Note: the PDK is modified. The flow below ran on IHP SG13G2 with a modified .lib file, in which the cells' delays, pin capacitances and power were randomly rescaled. The results are therefore not those of the original IHP SG13G2. The other PDK files (.lef, .gds, wire RC) are unchanged.

<file path="config.mk">
export PLATFORM = ihp-sg13g2
export DESIGN_NAME = l5_ram_arbiter
export DESIGN_NICKNAME = d
export VERILOG_FILES = /design/src/rtl/l5_ram_arbiter.sv
export SDC_FILE = /design/constraint.sdc
export NUM_CORES = 1
export LEC_CHECK = 0
export BUFFER_PORTS_ARGS = -buffer_cell sg13g2_buf_2
export CORE_UTILIZATION = 50
export DETAILED_ROUTE_END_ITERATION = 16
export HOLD_SLACK_MARGIN = 0.05
export LIB_FILES = /design/modified/sg13g2_stdcell_typ_1p20V_25C.lib
export PLACE_DENSITY = 0.93
export RECOVER_POWER = 25
export SLEW_MARGIN = 5
export SYNTH_ARGS = -nofsm -noshare
export SYNTH_HDL_FRONTEND = slang
export SYNTH_SLANG_ARGS = --single-unit
</file>
<file path="constraint.sdc">
create_clock -name clk -period 1.25 [get_ports clk]
set_clock_uncertainty 0.2 [all_clocks]
set_input_delay 0.125 -clock clk [delete_from_list [all_inputs] [get_ports clk]]
set_output_delay 0.125 -clock clk [all_outputs]
set_load 0.02 [all_outputs]
</file>
<file path="src/rtl/l5_ram_arbiter.sv">
// Two-port round-robin arbiter in front of a single-port synchronous RAM.
// Each access runs IDLE -> WRITE/READ -> DONE; all outputs come straight from flops.
module l5_ram_arbiter #(
    parameter int RD_LAT = 1
) (
    input  logic        clk,
    input  logic        rst_n,
    input  logic        req0,
    input  logic        req1,
    input  logic        wr0,
    input  logic        wr1,
    input  logic [7:0]  addr0,
    input  logic [7:0]  addr1,
    input  logic [31:0] wdata0,
    input  logic [31:0] wdata1,
    output logic        gnt0,
    output logic        gnt1,
    output logic        done0,
    output logic        done1,
    output logic [31:0] rdata,
    output logic [7:0]  ram_a,
    output logic        ram_cs,
    output logic        ram_oe,
    output logic        ram_we,
    output logic [31:0] ram_di,
    input  logic [31:0] ram_dout
);

    typedef enum logic [1:0] {
        IDLE  = 2'd0,
        WRITE = 2'd1,
        READ  = 2'd2,
        DONE  = 2'd3
    } state_t;

    localparam logic [1:0] CNT_LAST = 2'(RD_LAT - 1);

    state_t      r_state;
    state_t      w_next;
    logic        r_last;
    logic        r_port;
    logic [1:0]  r_cnt;
    logic        r_gnt0;
    logic        r_gnt1;
    logic        r_done0;
    logic        r_done1;
    logic [31:0] r_rdata;
    logic [7:0]  r_ram_a;
    logic        r_ram_cs;
    logic        r_ram_oe;
    logic        r_ram_we;
    logic [31:0] r_ram_di;

    logic        w_take;
    logic        w_win;
    logic        w_wr;
    logic [7:0]  w_addr;
    logic [31:0] w_wdata;

    // On contention the port that did not win last time takes the grant.
    always_comb begin
        w_next  = r_state;
        w_take  = 1'b0;
        w_win   = (req0 && req1) ? ~r_last : req1;
        w_wr    = w_win ? wr1 : wr0;
        w_addr  = w_win ? addr1 : addr0;
        w_wdata = w_win ? wdata1 : wdata0;
        case (r_state)
            IDLE: begin
                if (req0 || req1) begin
                    w_take = 1'b1;
                    w_next = w_wr ? WRITE : READ;
                end
            end
            WRITE: w_next = DONE;
            READ: begin
                if (r_cnt == CNT_LAST) begin
                    w_next = DONE;
                end
            end
            DONE:    w_next = IDLE;
            default: w_next = IDLE;
        endcase
    end

    // Strobes are computed from the next state so they line up with the state they belong to.
    always_ff @(posedge clk) begin
        if (!rst_n) begin
            r_state  <= IDLE;
            r_last   <= 1'b1;
            r_port   <= 1'b0;
            r_cnt    <= 2'd0;
            r_gnt0   <= 1'b0;
            r_gnt1   <= 1'b0;
            r_done0  <= 1'b0;
            r_done1  <= 1'b0;
            r_rdata  <= 32'd0;
            r_ram_a  <= 8'd0;
            r_ram_cs <= 1'b0;
            r_ram_oe <= 1'b0;
            r_ram_we <= 1'b0;
            r_ram_di <= 32'd0;
        end else begin
            r_state  <= w_next;
            r_gnt0   <= w_take && !w_win;
            r_gnt1   <= w_take && w_win;
            r_done0  <= (r_state != DONE) && (w_next == DONE) && !r_port;
            r_done1  <= (r_state != DONE) && (w_next == DONE) && r_port;
            r_ram_cs <= (w_next == WRITE) || (w_next == READ);
            r_ram_we <= (w_next == WRITE);
            r_ram_oe <= (w_next == READ);
            if (w_take) begin
                r_last  <= w_win;
                r_port  <= w_win;
                r_cnt   <= 2'd0;
                r_ram_a <= w_addr;
                if (w_wr) begin
                    r_ram_di <= w_wdata;
                end
            end
            if (r_state == READ) begin
                r_cnt <= r_cnt + 2'd1;
                if (w_next == DONE) begin
                    r_rdata <= ram_dout;
                end
            end
        end
    end

    assign gnt0   = r_gnt0;
    assign gnt1   = r_gnt1;
    assign done0  = r_done0;
    assign done1  = r_done1;
    assign rdata  = r_rdata;
    assign ram_a  = r_ram_a;
    assign ram_cs = r_ram_cs;
    assign ram_oe = r_ram_oe;
    assign ram_we = r_ram_we;
    assign ram_di = r_ram_di;

endmodule

</file>
<file path="ihp-sg13g2_excerpts/config.mk">
# Some lines of ihp-sg13g2/config.mk
# The design's config.mk overrides what is set with ?=.
export DONT_USE_CELLS += \
sg13g2_lgcp_1 \
sg13g2_sighold \
sg13g2_slgcp_1 \
sg13g2_dfrbp_2
export IO_PLACER_V ?= Metal2
export IO_PLACER_H ?= Metal3
export MIN_ROUTING_LAYER    ?= Metal2
export MAX_ROUTING_LAYER    ?= Metal5
</file>
<file path="ihp-sg13g2_excerpts/tech.lef">
# Some lines of ihp-sg13g2/lef/sg13g2_tech.lef
LAYER Metal2
  TYPE ROUTING ;
  DIRECTION VERTICAL ;
  PITCH 0.48 ;
  WIDTH 0.20 ;
END Metal2
LAYER Metal3
  TYPE ROUTING ;
  DIRECTION HORIZONTAL ;
  PITCH 0.42 ;
  WIDTH 0.20 ;
END Metal3
LAYER Metal4
  TYPE ROUTING ;
  DIRECTION VERTICAL ;
  PITCH 0.48 ;
  WIDTH 0.20 ;
END Metal4
LAYER Metal5
  TYPE ROUTING ;
  DIRECTION HORIZONTAL ;
  PITCH 0.42 ;
  WIDTH 0.20 ;
END Metal5
# Some lines of ihp-sg13g2/lef/sg13g2_stdcell.lef
SITE CoreSite
  CLASS CORE ;
  SIZE 0.48 BY 3.78 ;
END CoreSite
</file>
<file path="ihp-sg13g2_excerpts/setRC.tcl">
# Some lines of ihp-sg13g2/setRC.tcl
# kohm/um and pF/um, for estimates until the routed wires are extracted.
set_layer_rc -layer Metal2 -resistance 2.53519E-03 -capacitance 1.69121E-04
set_layer_rc -layer Metal3 -resistance 1.54329E-03 -capacitance 1.82832E-04
set_layer_rc -layer Metal4 -resistance 6.31424E-04 -capacitance 1.66454E-04
set_layer_rc -layer Metal5 -resistance 6.84051E-04 -capacitance 8.57431E-05
set_wire_rc -signal -resistance 2.07259E-03 -capacitance 1.73072E-04
set_wire_rc -clock -resistance 2.48603E-03 -capacitance 1.44812E-04
</file>
<file path="ihp-sg13g2_excerpts/modified/cells.lib">
/* Modified .lib (not the original IHP SG13G2 values) */
/* An excerpt, not the whole library; the values are the modified ones that the flow read. Cells:
   for some kinds of gate, the type with the most instances after synthesis of run 1. Some cells of
   the worst setup path after synthesis of run 1 are included. Delay tables are given for some arcs
   of that path, cut to the rows and columns near its slews and loads. Of an arc's conditions, only
   those that set its delay on the path are kept. Further tables are examples, with their first few
   index points only. Other cells, attributes and tables are omitted. */
/* /design/modified/sg13g2_stdcell_typ_1p20V_25C.lib (modified) */
library (sg13g2_stdcell_typ_1p20V_25C) {
  delay_model : table_lookup;
  capacitive_load_unit (1,pf);
  leakage_power_unit : "1pW";
  time_unit : "1ns";
  voltage_unit : "1V";
  input_threshold_pct_fall : 50;
  input_threshold_pct_rise : 50;
  nom_voltage : 1.2;
  output_threshold_pct_fall : 50;
  output_threshold_pct_rise : 50;
  slew_lower_threshold_pct_fall : 20;
  slew_lower_threshold_pct_rise : 20;
  slew_upper_threshold_pct_fall : 80;
  slew_upper_threshold_pct_rise : 80;
  power_lut_template (POWER_7x7ds1) {
    variable_1 : input_transition_time;
    variable_2 : total_output_net_capacitance;
  }
  lu_table_template (TIMING_DELAY_7x7ds1) {
    variable_1 : input_net_transition;
    variable_2 : total_output_net_capacitance;
  }
  power_lut_template (passive_POWER_7x1ds1) {
    variable_1 : input_transition_time;
  }
  cell (sg13g2_a221oi_1) {
    area : 14.5152;
    cell_leakage_power : 131.02;
    pin (Y) {
      direction : "output";
      function : "!((A1*A2)+(B1*B2)+C1)";
      max_capacitance : 0.3;
      timing () {
        related_pin : "A1";
        timing_sense : negative_unate;
        timing_type : combinational;
        cell_rise (TIMING_DELAY_7x7ds1) {
          index_1 ("0.0186, 0.0966");
          index_2 ("0.001, 0.0234, 0.039");
          values ( \
            "0.0544629, 0.156749, 0.22691", \
            "0.0689199, 0.172278, 0.242614" \
          );
        }
      }
      internal_power () {
        related_pin : "C1";
        rise_power (POWER_7x7ds1) {
          index_1 ("0.0186, 0.0966");
          index_2 ("0.001, 0.0234, 0.039");
          values ( \
            "0.00265585, 0.00287853, 0.00287927", \
            "0.00255374, 0.00270822, 0.00273286" \
          );
        }
      }
    }
    pin (A1) {
      direction : "input";
      capacitance : 0.00308521;
    }
    pin (A2) {
      direction : "input";
      capacitance : 0.00312257;
    }
    pin (B1) {
      direction : "input";
      capacitance : 0.00304151;
    }
    pin (B2) {
      direction : "input";
      capacitance : 0.00314141;
    }
    pin (C1) {
      direction : "input";
      capacitance : 0.00297014;
    }
  }
  cell (sg13g2_and2_1) {
    area : 9.072;
    cell_leakage_power : 99.0792;
    pin (X) {
      direction : "output";
      function : "(A*B)";
      max_capacitance : 0.3;
      timing () {
        related_pin : "B";
        timing_sense : positive_unate;
        timing_type : combinational;
        cell_fall (TIMING_DELAY_7x7ds1) {
          index_1 ("0.0186, 0.0966");
          index_2 ("0.001, 0.0234, 0.039");
          values ( \
            "0.035638, 0.0684197, 0.0887504", \
            "0.0564722, 0.0899099, 0.110324" \
          );
        }
      }
    }
    pin (A) {
      direction : "input";
      capacitance : 0.00231373;
    }
    pin (B) {
      direction : "input";
      capacitance : 0.00230787;
    }
  }
  cell (sg13g2_buf_1) {
    area : 7.2576;
    cell_leakage_power : 76.1187;
    pin (X) {
      direction : "output";
      function : "A";
      max_capacitance : 0.3;
    }
    pin (A) {
      direction : "input";
      capacitance : 0.00196915;
    }
  }
  cell (sg13g2_buf_8) {
    area : 23.5872;
    pin (X) {
      direction : "output";
      function : "A";
      max_capacitance : 2.4;
      timing () {
        related_pin : "A";
        timing_sense : positive_unate;
        timing_type : combinational;
        cell_rise (TIMING_DELAY_7x7ds1) {
          index_1 ("0.0186, 0.0966");
          index_2 ("0.001, 0.1872, 0.312");
          values ( \
            "0.0307287, 0.0707911, 0.0949179", \
            "0.0515232, 0.0922323, 0.116277" \
          );
        }
      }
    }
    pin (A) {
      direction : "input";
      capacitance : 0.00745223;
    }
  }
  cell (sg13g2_dfrbpq_1) {
    area : 48.9888;
    cell_leakage_power : 321.625;
    pin (Q) {
      direction : "output";
      function : "IQ";
      max_capacitance : 0.3;
      timing () {
        related_pin : "CLK";
        timing_sense : non_unate;
        timing_type : rising_edge;
        cell_fall (TIMING_DELAY_7x7ds1) {
          index_1 ("0.0186, 0.0966");
          index_2 ("0.001, 0.0234, 0.039");
          values ( \
            "0.140399, 0.190297, 0.221795", \
            "0.174624, 0.224636, 0.256259" \
          );
        }
      }
    }
    pin (CLK) {
      direction : "input";
      capacitance : 0.00199417;
      internal_power () {
        rise_power (passive_POWER_7x1ds1) {
          index_1 ("0.0186, 0.0966, 0.174");
          values ( \
            "0.010384, 0.0100209, 0.0100457" \
          );
        }
      }
    }
    pin (D) {
      direction : "input";
      capacitance : 0.00102213;
    }
    pin (RESET_B) {
      direction : "input";
      capacitance : 0.0036624;
    }
    ff (IQ,IQN) {
      clear : "RESET_B'";
      clocked_on : "CLK";
      next_state : "D";
    }
  }
  cell (sg13g2_inv_1) {
    area : 5.4432;
    cell_leakage_power : 37.8019;
    pin (Y) {
      direction : "output";
      function : "!(A)";
      max_capacitance : 0.3;
      timing () {
        related_pin : "A";
        timing_sense : negative_unate;
        timing_type : combinational;
        cell_rise (TIMING_DELAY_7x7ds1) {
          index_1 ("0.0186, 0.0966, 0.174");
          index_2 ("0.001, 0.0234");
          values ( \
            "0.00987106, 0.0407505", \
            "0.01912, 0.0611419", \
            "0.0237405, 0.0772944" \
          );
        }
      }
    }
    pin (A) {
      direction : "input";
      capacitance : 0.00232263;
    }
  }
  cell (sg13g2_mux2_1) {
    area : 18.144;
    cell_leakage_power : 199.535;
    pin (X) {
      direction : "output";
      function : "(!S*A0)+(S*A1)";
      max_capacitance : 0.3;
      timing () {
        related_pin : "S";
        timing_sense : negative_unate;
        timing_type : combinational;
        when : "(A0 * !A1)";
        cell_fall (TIMING_DELAY_7x7ds1) {
          index_1 ("0.0186, 0.0966");
          index_2 ("0.001, 0.0234, 0.039");
          values ( \
            "0.0900946, 0.133045, 0.156527", \
            "0.111795, 0.154698, 0.17826" \
          );
        }
      }
      internal_power () {
        related_pin : "S";
        rise_power (POWER_7x7ds1) {
          index_1 ("0.0186, 0.0966");
          index_2 ("0.001, 0.0234, 0.039");
          values ( \
            "0.00807833, 0.00841706, 0.00844153", \
            "0.00799703, 0.00831859, 0.00837057" \
          );
        }
      }
    }
    pin (A0) {
      direction : "input";
      capacitance : 0.00264152;
    }
    pin (A1) {
      direction : "input";
      capacitance : 0.00274038;
    }
    pin (S) {
      direction : "input";
      capacitance : 0.00479779;
    }
  }
  cell (sg13g2_nand2b_1) {
    area : 9.072;
    cell_leakage_power : 78.457;
    pin (Y) {
      direction : "output";
      function : "!(!A_N*B)";
      max_capacitance : 0.3;
      timing () {
        related_pin : "A_N";
        timing_sense : positive_unate;
        timing_type : combinational;
        cell_fall (TIMING_DELAY_7x7ds1) {
          index_1 ("0.0186, 0.0966");
          index_2 ("0.001, 0.0234, 0.039");
          values ( \
            "0.0582648, 0.147578, 0.207171", \
            "0.088218, 0.178083, 0.23782" \
          );
        }
      }
    }
    pin (A_N) {
      direction : "input";
      capacitance : 0.00170406;
    }
    pin (B) {
      direction : "input";
      capacitance : 0.00229928;
    }
  }
  cell (sg13g2_nor2_1) {
    area : 7.2576;
    cell_leakage_power : 48.9249;
    pin (Y) {
      direction : "output";
      function : "!(A+B)";
      max_capacitance : 0.3;
    }
    pin (A) {
      direction : "input";
      capacitance : 0.00294946;
    }
    pin (B) {
      direction : "input";
      capacitance : 0.00283149;
    }
  }
  cell (sg13g2_nor3_2) {
    area : 16.3296;
    pin (Y) {
      direction : "output";
      function : "!(A+B+C)";
      max_capacitance : 0.6;
      timing () {
        related_pin : "C";
        timing_sense : negative_unate;
        timing_type : combinational;
        cell_rise (TIMING_DELAY_7x7ds1) {
          index_1 ("0.0186, 0.0966");
          index_2 ("0.001, 0.0468, 0.078");
          values ( \
            "0.0310196, 0.169862, 0.261809", \
            "0.0465834, 0.189502, 0.281929" \
          );
        }
      }
    }
    pin (A) {
      direction : "input";
      capacitance : 0.0055869;
    }
    pin (B) {
      direction : "input";
      capacitance : 0.00557925;
    }
    pin (C) {
      direction : "input";
      capacitance : 0.00540469;
    }
  }
  cell (sg13g2_o21ai_1) {
    area : 9.072;
    cell_leakage_power : 110.177;
    pin (Y) {
      direction : "output";
      function : "!((A1+A2)*B1)";
      max_capacitance : 0.3;
      timing () {
        related_pin : "A1";
        timing_sense : negative_unate;
        timing_type : combinational;
        cell_rise (TIMING_DELAY_7x7ds1) {
          index_1 ("0.0186, 0.0966, 0.174");
          index_2 ("0.001, 0.0234");
          values ( \
            "0.051468, 0.172193", \
            "0.0734182, 0.197145", \
            "0.0876907, 0.218499" \
          );
        }
      }
    }
    pin (A1) {
      direction : "input";
      capacitance : 0.00313554;
    }
    pin (A2) {
      direction : "input";
      capacitance : 0.00310676;
    }
    pin (B1) {
      direction : "input";
      capacitance : 0.00298496;
    }
  }
  cell (sg13g2_or2_1) {
    area : 9.072;
    cell_leakage_power : 132.129;
    pin (X) {
      direction : "output";
      function : "(A+B)";
      max_capacitance : 0.3;
      timing () {
        related_pin : "A";
        timing_sense : positive_unate;
        timing_type : combinational;
        cell_rise (TIMING_DELAY_7x7ds1) {
          index_1 ("0.0186, 0.0966, 0.174");
          index_2 ("0.001, 0.0234, 0.039");
          values ( \
            "0.0484754, 0.105213, 0.142566", \
            "0.0804361, 0.137624, 0.175022", \
            "0.101047, 0.158983, 0.196346" \
          );
        }
      }
    }
    pin (A) {
      direction : "input";
      capacitance : 0.00232062;
    }
    pin (B) {
      direction : "input";
      capacitance : 0.00215929;
    }
  }
  cell (sg13g2_tiehi) {
    area : 7.2576;
    cell_leakage_power : 58.0661;
    pin (L_HI) {
      direction : "output";
      function : "1";
    }
  }
  cell (sg13g2_xnor2_1) {
    area : 14.5152;
    cell_leakage_power : 134.389;
    pin (Y) {
      direction : "output";
      function : "!(A^B)";
      max_capacitance : 0.3;
      timing () {
        related_pin : "A";
        timing_sense : non_unate;
        timing_type : combinational;
        cell_rise (TIMING_DELAY_7x7ds1) {
          index_1 ("0.0186, 0.0966, 0.174");
          index_2 ("0.001, 0.0234");
          values ( \
            "0.041341, 0.141675", \
            "0.0622727, 0.166123", \
            "0.0752759, 0.187239" \
          );
        }
      }
    }
    pin (A) {
      direction : "input";
      capacitance : 0.00460987;
    }
    pin (B) {
      direction : "input";
      capacitance : 0.00417241;
    }
  }
}
</file>
The following results are with the modified .lib, not the original.
# Cells and area after synthesis of run 1, for the excerpt's cell types

Cells by type:

| library cell     | count | area of all instances (um2) |
|---|---|---|
| dfrbpq_1         | 85    | 4,164.0 |
| inv_1            | 68    | 370.1 |
| o21ai_1          | 44    | 399.2 |
| and2_1           | 33    | 299.4 |
| nand2b_1         | 33    | 299.4 |
| mux2_1           | 32    | 580.6 |
| a221oi_1         | 32    | 464.5 |
| buf_1            | 31    | 225.0 |
| nor2_1           | 7     | 50.8 |
| buf_8            | 3     | 70.8 |
| or2_1            | 3     | 27.2 |
| nor3_2           | 1     | 16.3 |
| xnor2_1          | 1     | 14.5 |
| tiehi            | 1     | 7.3 |
| other types (15) | 92    | 977.9 |
| all cells        | 466   | 7,967.0 |

# Worst setup path after synthesis of run 1, arc by arc

No wires, ideal clock.

Path kind: register to register
Launch clock arrival: 0.0000 ns

Arcs:

| library cell | pins   | edge in and out | input slew (ns) | load (pF) | cell delay (ns) |
|---|---|---|---|---|---|
| dfrbpq_1     | CLK->Q | rise->fall      | 0.0000          | 0.0031    | 0.1369 |
| buf_4        | A->X   | fall->fall      | 0.0186          | 0.0205    | 0.0418 |
| nand2b_1     | A_N->Y | fall->fall      | 0.0168          | 0.0095    | 0.0916 |
| nor3_2       | C->Y   | fall->rise      | 0.0638          | 0.0034    | 0.0473 |
| buf_4        | A->X   | rise->rise      | 0.0435          | 0.0380    | 0.0630 |
| buf_8        | A->X   | rise->rise      | 0.0302          | 0.0484    | 0.0441 |
| mux2_1       | S->X   | rise->fall      | 0.0208          | 0.0023    | 0.0931 |
| and2_1       | B->X   | fall->fall      | 0.0222          | 0.0010    | 0.0366 |

Arrival: 0.5543 ns
Data required time: 0.9464 ns
Slack: 0.3921 ns

The following results are with the modified .lib, not the original.
==> flow_summary_export.csv, run 1 <==
group,metric,value,unit
timing,setup_tns,0,ns
timing,worst_slack,0.0256,ns
synth,ys_seq_elements,85,
run_status,status,"complete, but fails checks",
synth,ys_seq_area_share,52.3,%
clocking,h-tree-depth,4,
clocking,numCtsBuffers,17,
placement,gp_congestion,0.580,
placement,port_buffers,196,
timing,slew_headroom,88.6,%
synth,yosysWarningCount,1,
synth,synthMuxAreaShare,7.29,%
global_route,antenna_found_initial,0,
global_route,grt_pass1_wl,40000,µm
global_route,grt.total_usage,13.9,%
critical_path,cp_data_required_time,1.11,ns
critical_path,cp.arrival,1.08,ns
global_route,grt_max_degree,17,
timing,drv_fanout,1,
floorplan,die_area,26000,µm²
synth,synth.largest_area_cell,"dfrbpq_1",
power,power_density,637,nW/µm²
global_route,grt_overflow,0,
hold_path,min-delay-start,"ram_di[4]",
power,power,8.51,mW
synth,yosys.area_share.simple,16.3,%
route,routed_wl,27100,µm
critical_path,regToRegSetupSlack,0.06,ns
hold_path,hp-class,"reg -> reg",
power,power_leakage,225,nW
critical_path,worstSetupPathType,"in -> reg",
clocking,clock-sinks,85,
route,ant_nets,0,
synth,ys.flop_type,"dfrbpq_1",
final_layout,drive_above_1_share,20.9,%
synth,syn_inst,466,
clocking,insertion_delay,0.16,ns
timing,period_share,97.9,%
synth,syn_area,7970,µm²
timing,fin_crit,1.22,ns
synth,synth_common_cells,"dfrbpq_1, inv_1, o21ai_1, and2_1, nand2b_1",
clocking,cts_root_buf,"buf_4",
timing,fmax,817,MHz
clocking,clockBufferDepth,2,
synth,synth_area_leaders,"dfrbpq_1, mux2_1, a221oi_1",
floorplan,row_count,33,
hold_path,hold_end,"ram_di[4]",
hold_path,holdPathStages,2,
synth,synth.distinct_cells,29,
final_layout,num-nets-final,1053,
floorplan,io_pins,197,
route,vias,5450,
floorplan,fp.dieW,161,µm
route,vias_per_cell,5.77,
timing,setup_viol,0,
floorplan,die_y,161,µm
route,initialDrtViolationCount,497,
clocking,post-cts-setup-buffers,0,
final_layout,area_growth,67.8,%
floorplan,core-area,15700,µm²
timing,worstMarginPinSlew,0.286,ns
placement,dp_hpwl,16000,µm
synth,synth_comb_area_leader,"simple AND/OR/NAND/NOR gates",
floorplan,nWellTaps,0,
synth,synth.most_common_cell,"dfrbpq_1",
power,peakVddDrop,0.00947,V
synth,synth.top_cell.area_share,52.3,%
critical_path,cp_common_cell,"dlygate4sd3_1",
critical_path,start_kind,"primary input",
route,wl_per_cell,28.7,µm
synth,syn_avg_cell_area,17.1,µm²
synth,synthXorXnorAreaFrac,0.182,%
placement,detailedPlace.worstSlack,0.146,ns
critical_path,r2r_cells,8,
critical_path,r2r-end,"ram_a[5]",
clocking,path_clk_slew,0.02,ns
route,drc,0,
route,dr.pass1.iters,4,
critical_path,cp_slowest_cell,"dlygate4sd3_1",
floorplan,start_util,50.8,%
final_layout,n_antenna_cell,0,
critical_path,cp_max_fo,8,
timing,final_hold_viol_count,0,
clocking,cts_tree,"done",
timing,maxSlewViolCount,0,
flow_run,cap_viol_max_count,0,
critical_path,r2r-start,"r_last",
run_status,violations,"max-fanout violations",
critical_path,path_cells,"dlygate4sd3_1, buf_2, nand2_2, buf_1, buf_2, and3_1, a21oi_1, dlygate4sd3_1, a21oi_1, dlygate4sd3_1",
critical_path,end_kind,"register",
timing,grt_setup_unrepaired,"no",
critical_path,cpPeakStageDelay,0.21,ns
synth,synth_compound_area_share,13.6,%
global_route,grt_pass1_vias,5247,
kinds of logic (layout without fill, tap and decap cells):
kind of cell    Yosys count  in the layout
mux                      32             32
xor+xnor                  1              1
buf+inv                 115            509
simple gates            132            132
other cells               1             85
compound gates          100            100
flops                    85             85
report_power, final:
part           total, mW  internal (mW)  switching (mW)
clock               1.19          0.549           0.640
sequential          4.66           4.40           0.260
combinational       2.67           1.06            1.61
total               8.51           6.01            2.51
per-layer routing:
metal   up-vias  wire (µm)  part of all wire, %  track usage [%]
Metal4        4       3290                   12             3.32
Metal3      408       9280                   34             16.5
Metal1     2522          -                    -                -
Metal5        -         15                0.055                0
Metal2     2516      14500                   54             39.1
cells in the final DEF, fill, tap and decap left out, types with 2 or more instances in the layout:
cell type,count
buf_2,172
dlygate4sd3_1,159
buf_1,92
dfrbpq_1,85
tiehi,85
inv_1,68
o21ai_1,44
and2_1,33
nand2b_1,33
nand4_1,32
a221oi_1,32
mux2_1,32
a21oi_1,23
buf_8,16
and3_1,9
nor2_1,7
or2_1,3
nand2_2,2
nor2_2,2
nand3_1,2
or3_1,2
buf_4,2
sequential cells by signal (all words and copies together), names as in the netlist, 2 cells and up:
| register | cells |
|---|---|
| ram_di | 32 |
| rdata | 32 |
| ram_a | 8 |
| r_cnt | 2 |
| r_state | 2 |
timing repair:
item                                    CTS  global route
hold buffers                            158             1
resized for setup                         0            16
endpoints found under the setup margin    0            11
endpoints found under the hold margin    85             1
area by class of cell:
type                       instances  area, µm²
clock buffer                      28        472
fill                             502       2320
inverter                          68        370
multi-input combinational        265       2990
sequential                        85       4160
tie                               85        617
timing repair buffer             413       4760
how the worst max path moves through the flow:
stage | slack [ns] | from | endpoint | depth (start not counted)
floorplan | 0.39 | r_state[0] | rdata[10] | 7
finish | 0.03 | req0 | ram_a[5] | 10
detailed placement | 0.15 | r_state[0] | rdata[13] | 6
global route | 0.0006 | req1 | ram_di[7] | 10
CTS | 0.004 | req0 | ram_a[1] | 10
global placement | 0.20 | r_state[0] | rdata[14] | 6
worst max-delay path, delay by kind of cell:
kind,cells,cell delay (ns)
buffers and inverters,6,0.77
AND/OR/NAND/NOR,2,0.11
AO/OA/AOI/OAI,2,0.07
stage by stage:
| stage | util, % | instances | area [µm²] | hold WS [ns] |
|---|---|---|---|---|
| 6_report | 85.2 | 944 | 13400 | 0.0334 |
| 5_1_grt | 85.2 | 944 | 13400 | 0.0510 |
| 4_1_cts | 85.3 | 943 | 13400 | 0.0337 |
| 3_5_place_dp | 65.9 | 757 | 10300 | 0.0194 |
| 3_3_place_gp | 65.9 | 757 | 10300 | 0.0164 |
| 2_1_floorplan | - | 550 | 8580 | 0.00554 |
(Power assumes the default switching activity.)
==> run 2, diff against run 1 <==
--- a/config.mk
+++ b/config.mk
@@ -10,6 +10,7 @@
 export DETAILED_ROUTE_END_ITERATION = 16
 export HOLD_SLACK_MARGIN = 0.05
 export LIB_FILES = /design/modified/sg13g2_stdcell_typ_1p20V_25C.lib
+export MAX_ROUTING_LAYER = Metal4
 export PLACE_DENSITY = 0.93
 export RECOVER_POWER = 25
 export SLEW_MARGIN = 5
The following results are with the modified .lib, not the original.
==> run 2 against run 1 <==
Compared with the run above:
- the flow still finishes with violations (max-fanout violations)
- maximum frequency down 0.83%
- worst hold slack about the same
- setup slack got worse by 0.010 ns
- die area is the same
- combinational power about the same
- global-route usage up 5.4 points
- critical endpoint is now ram_a[1]
- final cell count unchanged
- via count increased by 0.18%
- register-to-register slack about the same
==> flow_summary_export.csv, run 2 (synthesized netlist as in run 1, its figures left out) <==
group,metric,value,unit
clocking,clockBufferDepth,2,
timing,period_share,98.8,%
timing,worstMarginPinSlew,0.286,ns
power,clockPowerShare,14.0,%
timing,maxSlewViolCount,0,
floorplan,die_area,26000,µm²
placement,gp_congestion,0.729,
power,power.internal,6.01,mW
final_layout,fin_area,13400,µm²
final_layout,final_common_cell,"buf_2",
power,power_frac_comb,31.3,%
route,initialDrtViolationCount,470,
critical_path,cp.arrival,1.09,ns
clocking,cts_tree,"done",
final_layout,drive_above_1_share,20.9,%
timing,fmax,810,MHz
floorplan,start_util,50.8,%
global_route,grt_overflow,0,
run_status,status,"complete, but fails checks",
route,vias,5460,
hold_path,min-delay-start,"ram_di[4]",
critical_path,worstSetupPathType,"in -> reg",
route,wl_per_cell,28.8,µm
critical_path,end_kind,"register",
flow_run,cap_viol_max_count,0,
route,dr.pass1.iters,5,
timing,grt_setup_unrepaired,"no",
floorplan,fp.dieW,161,µm
final_layout,final_cell_mix,"buf_2, dlygate4sd3_1, buf_1, dfrbpq_1, tiehi",
global_route,grt_max_degree,17,
timing,setup_tns,0,ns
run_status,violations,"max-fanout violations",
clocking,cts_root_buf,"buf_4",
critical_path,cp_max_fo,8,
critical_path,cp_data_required_time,1.11,ns
timing,worst_hold_slack,0.0335,ns
clocking,insertion_delay,0.16,ns
floorplan,die_y,161,µm
floorplan,core-area,15700,µm²
clocking,numCtsBuffers,17,
timing,drv_fanout,1,
clocking,h-tree-depth,4,
floorplan,row_count,33,
route,drc,0,
clocking,clock-sinks,85,
timing,slew_headroom,88.6,%
global_route,grt_pass1_vias,5270,
placement,port_buffers,196,
global_route,grt.total_usage,19.4,%
hold_path,holdPathStages,2,
clocking,path_clk_slew,0.02,ns
final_layout,n_antenna_cell,0,
route,vias_per_cell,5.78,
timing,fin_crit,1.23,ns
critical_path,start_kind,"primary input",
hold_path,hp-class,"reg -> reg",
power,power_leakage,223,nW
power,switching_share,29.5,%
global_route,grt_pass1_wl,40100,µm
floorplan,nWellTaps,0,
critical_path,r2r-start,"r_last",
final_layout,num-nets-final,1053,
floorplan,io_pins,197,
power,power_density,637,nW/µm²
timing,final_hold_viol_count,0,
timing,setup_viol,0,
clocking,post-cts-setup-buffers,0,
route,routed_wl,27200,µm
global_route,antenna_found_initial,0,
placement,dp_hpwl,16000,µm
placement,place_area,10300,µm²
critical_path,startpoint,"req0",
critical_path,r2r_cells,8,
route,ant_nets,0,
power,peakVddDrop,0.00951,V
power,switchingPower,2.51,mW
final_layout,area_growth,67.8,%
power,seqPwrFrac,54.7,%
==> run 2: worst paths after layout <==
kind,endpoint,slack (ns)
hold / removal,ram_di[4],0.03
setup / recovery,ram_a[1],0.02
hold reg to reg,ram_di[4],0.03
setup reg to reg,ram_a[1],0.05
==> run 2: area by class of cell <==
type	count	area [µm²]
Clock buffer	28	472
Fill cell	508	2320
Inverter	68	370
Multi-Input combinational cell	265	2990
Sequential cell	85	4160
Tie cell	85	617
Timing Repair Buffer	413	4760
==> run 2: power groups by stage <==
stage                     sequential (mW)  combinational, mW  clock [mW]
after floorplan                      4.96               1.15           0
after global placement               4.62               2.09           0
after detailed placement             4.65               2.18           0
after CTS                            4.63               2.55        1.16
after global routing                 4.71               2.89        1.31
final                                4.66               2.67        1.19
==> run 2: through the flow <==
| stage | total power [mW] | setup WS [ns] | cells | utilization, % |
|---|---|---|---|---|
| 6_report | 8.52 | 0.0154 | 944 | 85.2 |
| 5_1_grt | 8.91 | 0.00243 | 944 | 85.2 |
| 4_1_cts | 8.34 | 0.00398 | 943 | 85.3 |
| 3_5_place_dp | 6.83 | 0.146 | 757 | 65.9 |
| 3_3_place_gp | 6.71 | 0.199 | 757 | 65.9 |
| 2_1_floorplan | 6.10 | 0.392 | 550 | - |
==> run 2: worst max-delay path, cell delays in order <==
cell and delay, ns:
dlygate4sd3_1 0.21, buf_2 0.05, nand2_2 0.04, buf_1 0.05, nand2_2 0.05, buf_2 0.07
a21oi_1 0.05, dlygate4sd3_1 0.21, a21oi_1 0.03, dlygate4sd3_1 0.21
==> run 2: layer usage <==
metal	up-vias	GRT usage (%)	wire [µm]
Metal5	-	-	0
Metal2	2540	39.1	14800
Metal4	0	3.29	3130
Metal3	397	16.6	9310
Metal1	2523	-	-
==> run 2: what timing repair did <==
item | in CTS | in global routing
resized for setup | 0 | 16
endpoints found under the hold margin | 85 | 1
endpoints found under the setup margin | 0 | 11
hold buffers | 158 | 1
==> run 3, diff against run 2 <==
--- a/config.mk
+++ b/config.mk
@@ -13,6 +13,7 @@
 export MAX_ROUTING_LAYER = Metal4
 export PLACE_DENSITY = 0.93
 export RECOVER_POWER = 25
+export SETUP_SLACK_MARGIN = 0.5
 export SLEW_MARGIN = 5
 export SYNTH_ARGS = -nofsm -noshare
 export SYNTH_HDL_FRONTEND = slang
The following results are with the modified .lib, not the original.
==> run 3 against run 2 <==
Compared with the run above:
- the run ends with negative hold slack, max-fanout violations unresolved
- first-iteration DRC count is 95% higher
- flip-flop and latch count stayed put
- utilization is 3.7 points higher
- via count is 15% higher
- clock power is 3% higher
- highest routed layer unchanged
- maximum frequency is 22% higher
- clock-buffer cell count stayed put
- die area stayed put
- global-route usage is 0.93 points higher
- combinational power is 26% higher
- final cell count is 2.8% higher
==> flow_summary_export.csv, run 3 (synthesized netlist as in run 1, its figures left out) <==
group,metric,value,unit
timing,final_hold_viol_count,1,
hold_path,hp-class,"in -> reg",
timing,drv_fanout,1,
critical_path,worstSetupPathType,"reg -> reg",
run_status,violations,"negative hold slack, max-fanout violations",
timing,fin_crit,1.02,ns
route,initialDrtViolationCount,918,
route,vias_per_cell,6.45,
route,dr_wl_metal4,6450,µm
final_layout,final_core_util,88.9,%
global_route,antenna_found_initial,0,
timing,slew_headroom,92.5,%
route,wl_per_cell,35.6,µm
floorplan,start_util,50.8,%
timing,maxSlewViolCount,0,
route,route.metal3.wl,11400,µm
flow_run,cap_viol_max_count,0,
critical_path,cp_max_fo,8,
power,peakVddDrop,0.0119,V
route,ant_nets,0,
floorplan,nWellTaps,0,
clocking,h-tree-depth,4,
floorplan,die_area,26000,µm²
final_layout,area_growth,75.0,%
clocking,path_clk_slew,0.02,ns
route,drc,0,
clocking,cts_root_buf,"buf_4",
timing,fmax,985,MHz
final_layout,nFillCells,403,
final_layout,final_common_cell,"buf_2",
final_layout,num-nets-final,1079,
route,routed_wl,34600,µm
floorplan,core-area,15700,µm²
timing,worstMarginPinSlew,0.187,ns
route,dr.pass1.iters,5,
timing,period_share,81.2,%
clocking,numCtsBuffers,17,
placement,dp_hpwl,16200,µm
route,wl_metal2,16700,µm
route,vias,6257,
timing,setup_tns,0,ns
final_layout,drive_above_1_share,27.1,%
floorplan,io_pins,197,
global_route,grt_max_degree,17,
run_status,status,"complete, but fails checks",
critical_path,cp.arrival,0.87,ns
global_route,grt_pass1_vias,5569,
placement,port_buffers,196,
floorplan,row_count,33,
critical_path,start_kind,"register",
timing,worst_hold_slack,-0.00859,ns
final_layout,final_cell_mix,"buf_2, dlygate4sd3_1, buf_1, tiehi, inv_1",
power,power_leakage,212,nW
critical_path,end_kind,"register",
timing,setup_viol,0,
floorplan,die_y,161,µm
clocking,clockBufferDepth,2,
clocking,insertion_delay,0.17,ns
placement,gp_congestion,0.717,
final_layout,n_antenna_cell,0,
global_route,grt_pass1_wl,42400,µm
timing,grt_setup_unrepaired,"yes",
global_route,grt.total_usage,20.3,%
floorplan,fp.dieW,161,µm
clocking,clock-sinks,85,
global_route,grt_overflow,0,
power,power_density,668,nW/µm²
critical_path,cp_data_required_time,1.10,ns
clocking,cts_tree,"done",
[run 3: critical path, stage by stage, from the launching register on]
cell and delay (ns):
dfrbpq_2 0.17, nand2_2 0.04, buf_1 0.05, buf_8 0.04
buf_4 0.05, buf_4 0.06, nand4_1 0.15, o21ai_1 0.09
a221oi_1 0.05
[run 3: repair_timing]
item | CTS | global route
hold buffers | 123 | 2
resized for setup | 56 | 82
endpoints found under the hold margin | 85 | 11
pin swaps | 14 | 41
endpoints found under the setup margin | 84 | 103
setup buffers | 31 | 30
[run 3: cell type report]
type / instances / area [µm²] / area share (%)
repair buffers: 439 / 5250 / 37.7
flip-flops and latches: 85 / 4200 / 30.1
multi-input cells: 265 / 3030 / 21.7
tie cells: 85 / 617 / 4.42
clock buffers: 28 / 472 / 3.38
inverters: 68 / 370 / 2.65
[run 3: power by group]
part | internal, mW | switching (mW) | total (mW)
logic | 1.37 | 2.00 | 3.37
clock network | 0.549 | 0.685 | 1.23
registers | 4.43 | 0.286 | 4.72
total | 6.34 | 2.97 | 9.32
[run 3: path summary, 6_finish.rpt]
| check | cells after the start | startpoint | slack (ns) | to |
|---|---|---|---|---|
| setup reg to reg | 8 | r_last | 0.23 | ram_di[22] |
| hold / removal | 5 | wr0 | -0.009 | ram_we |
| hold reg to reg | 2 | ram_di[14] | 0.03 | ram_di[14] |
| setup / recovery | 8 | r_last | 0.23 | ram_di[22] |
[run 3: metal layers]
layer   track usage [%]  up-vias  part of all wire (%)
Metal3             16.3      729                    33
Metal4             6.43        0                    19
Metal2             39.4     2958                    48
Metal1                -     2570                     -
Metal5                -        -                     0
[run 3: stage by stage]
stage	std cells	instance area [µm²]	total power [mW]	hold slack, ns	setup slack [ns]
finish	970	13900	9.32	-0.00859	0.235
CTS	938	13300	8.46	-0.0798	0.361
floorplan	550	8670	6.17	0.00554	0.393
global route	970	13900	9.65	-0.00717	0.230
global placement	756	10300	6.70	0.0186	0.191
detailed placement	756	10300	6.82	0.0219	0.141
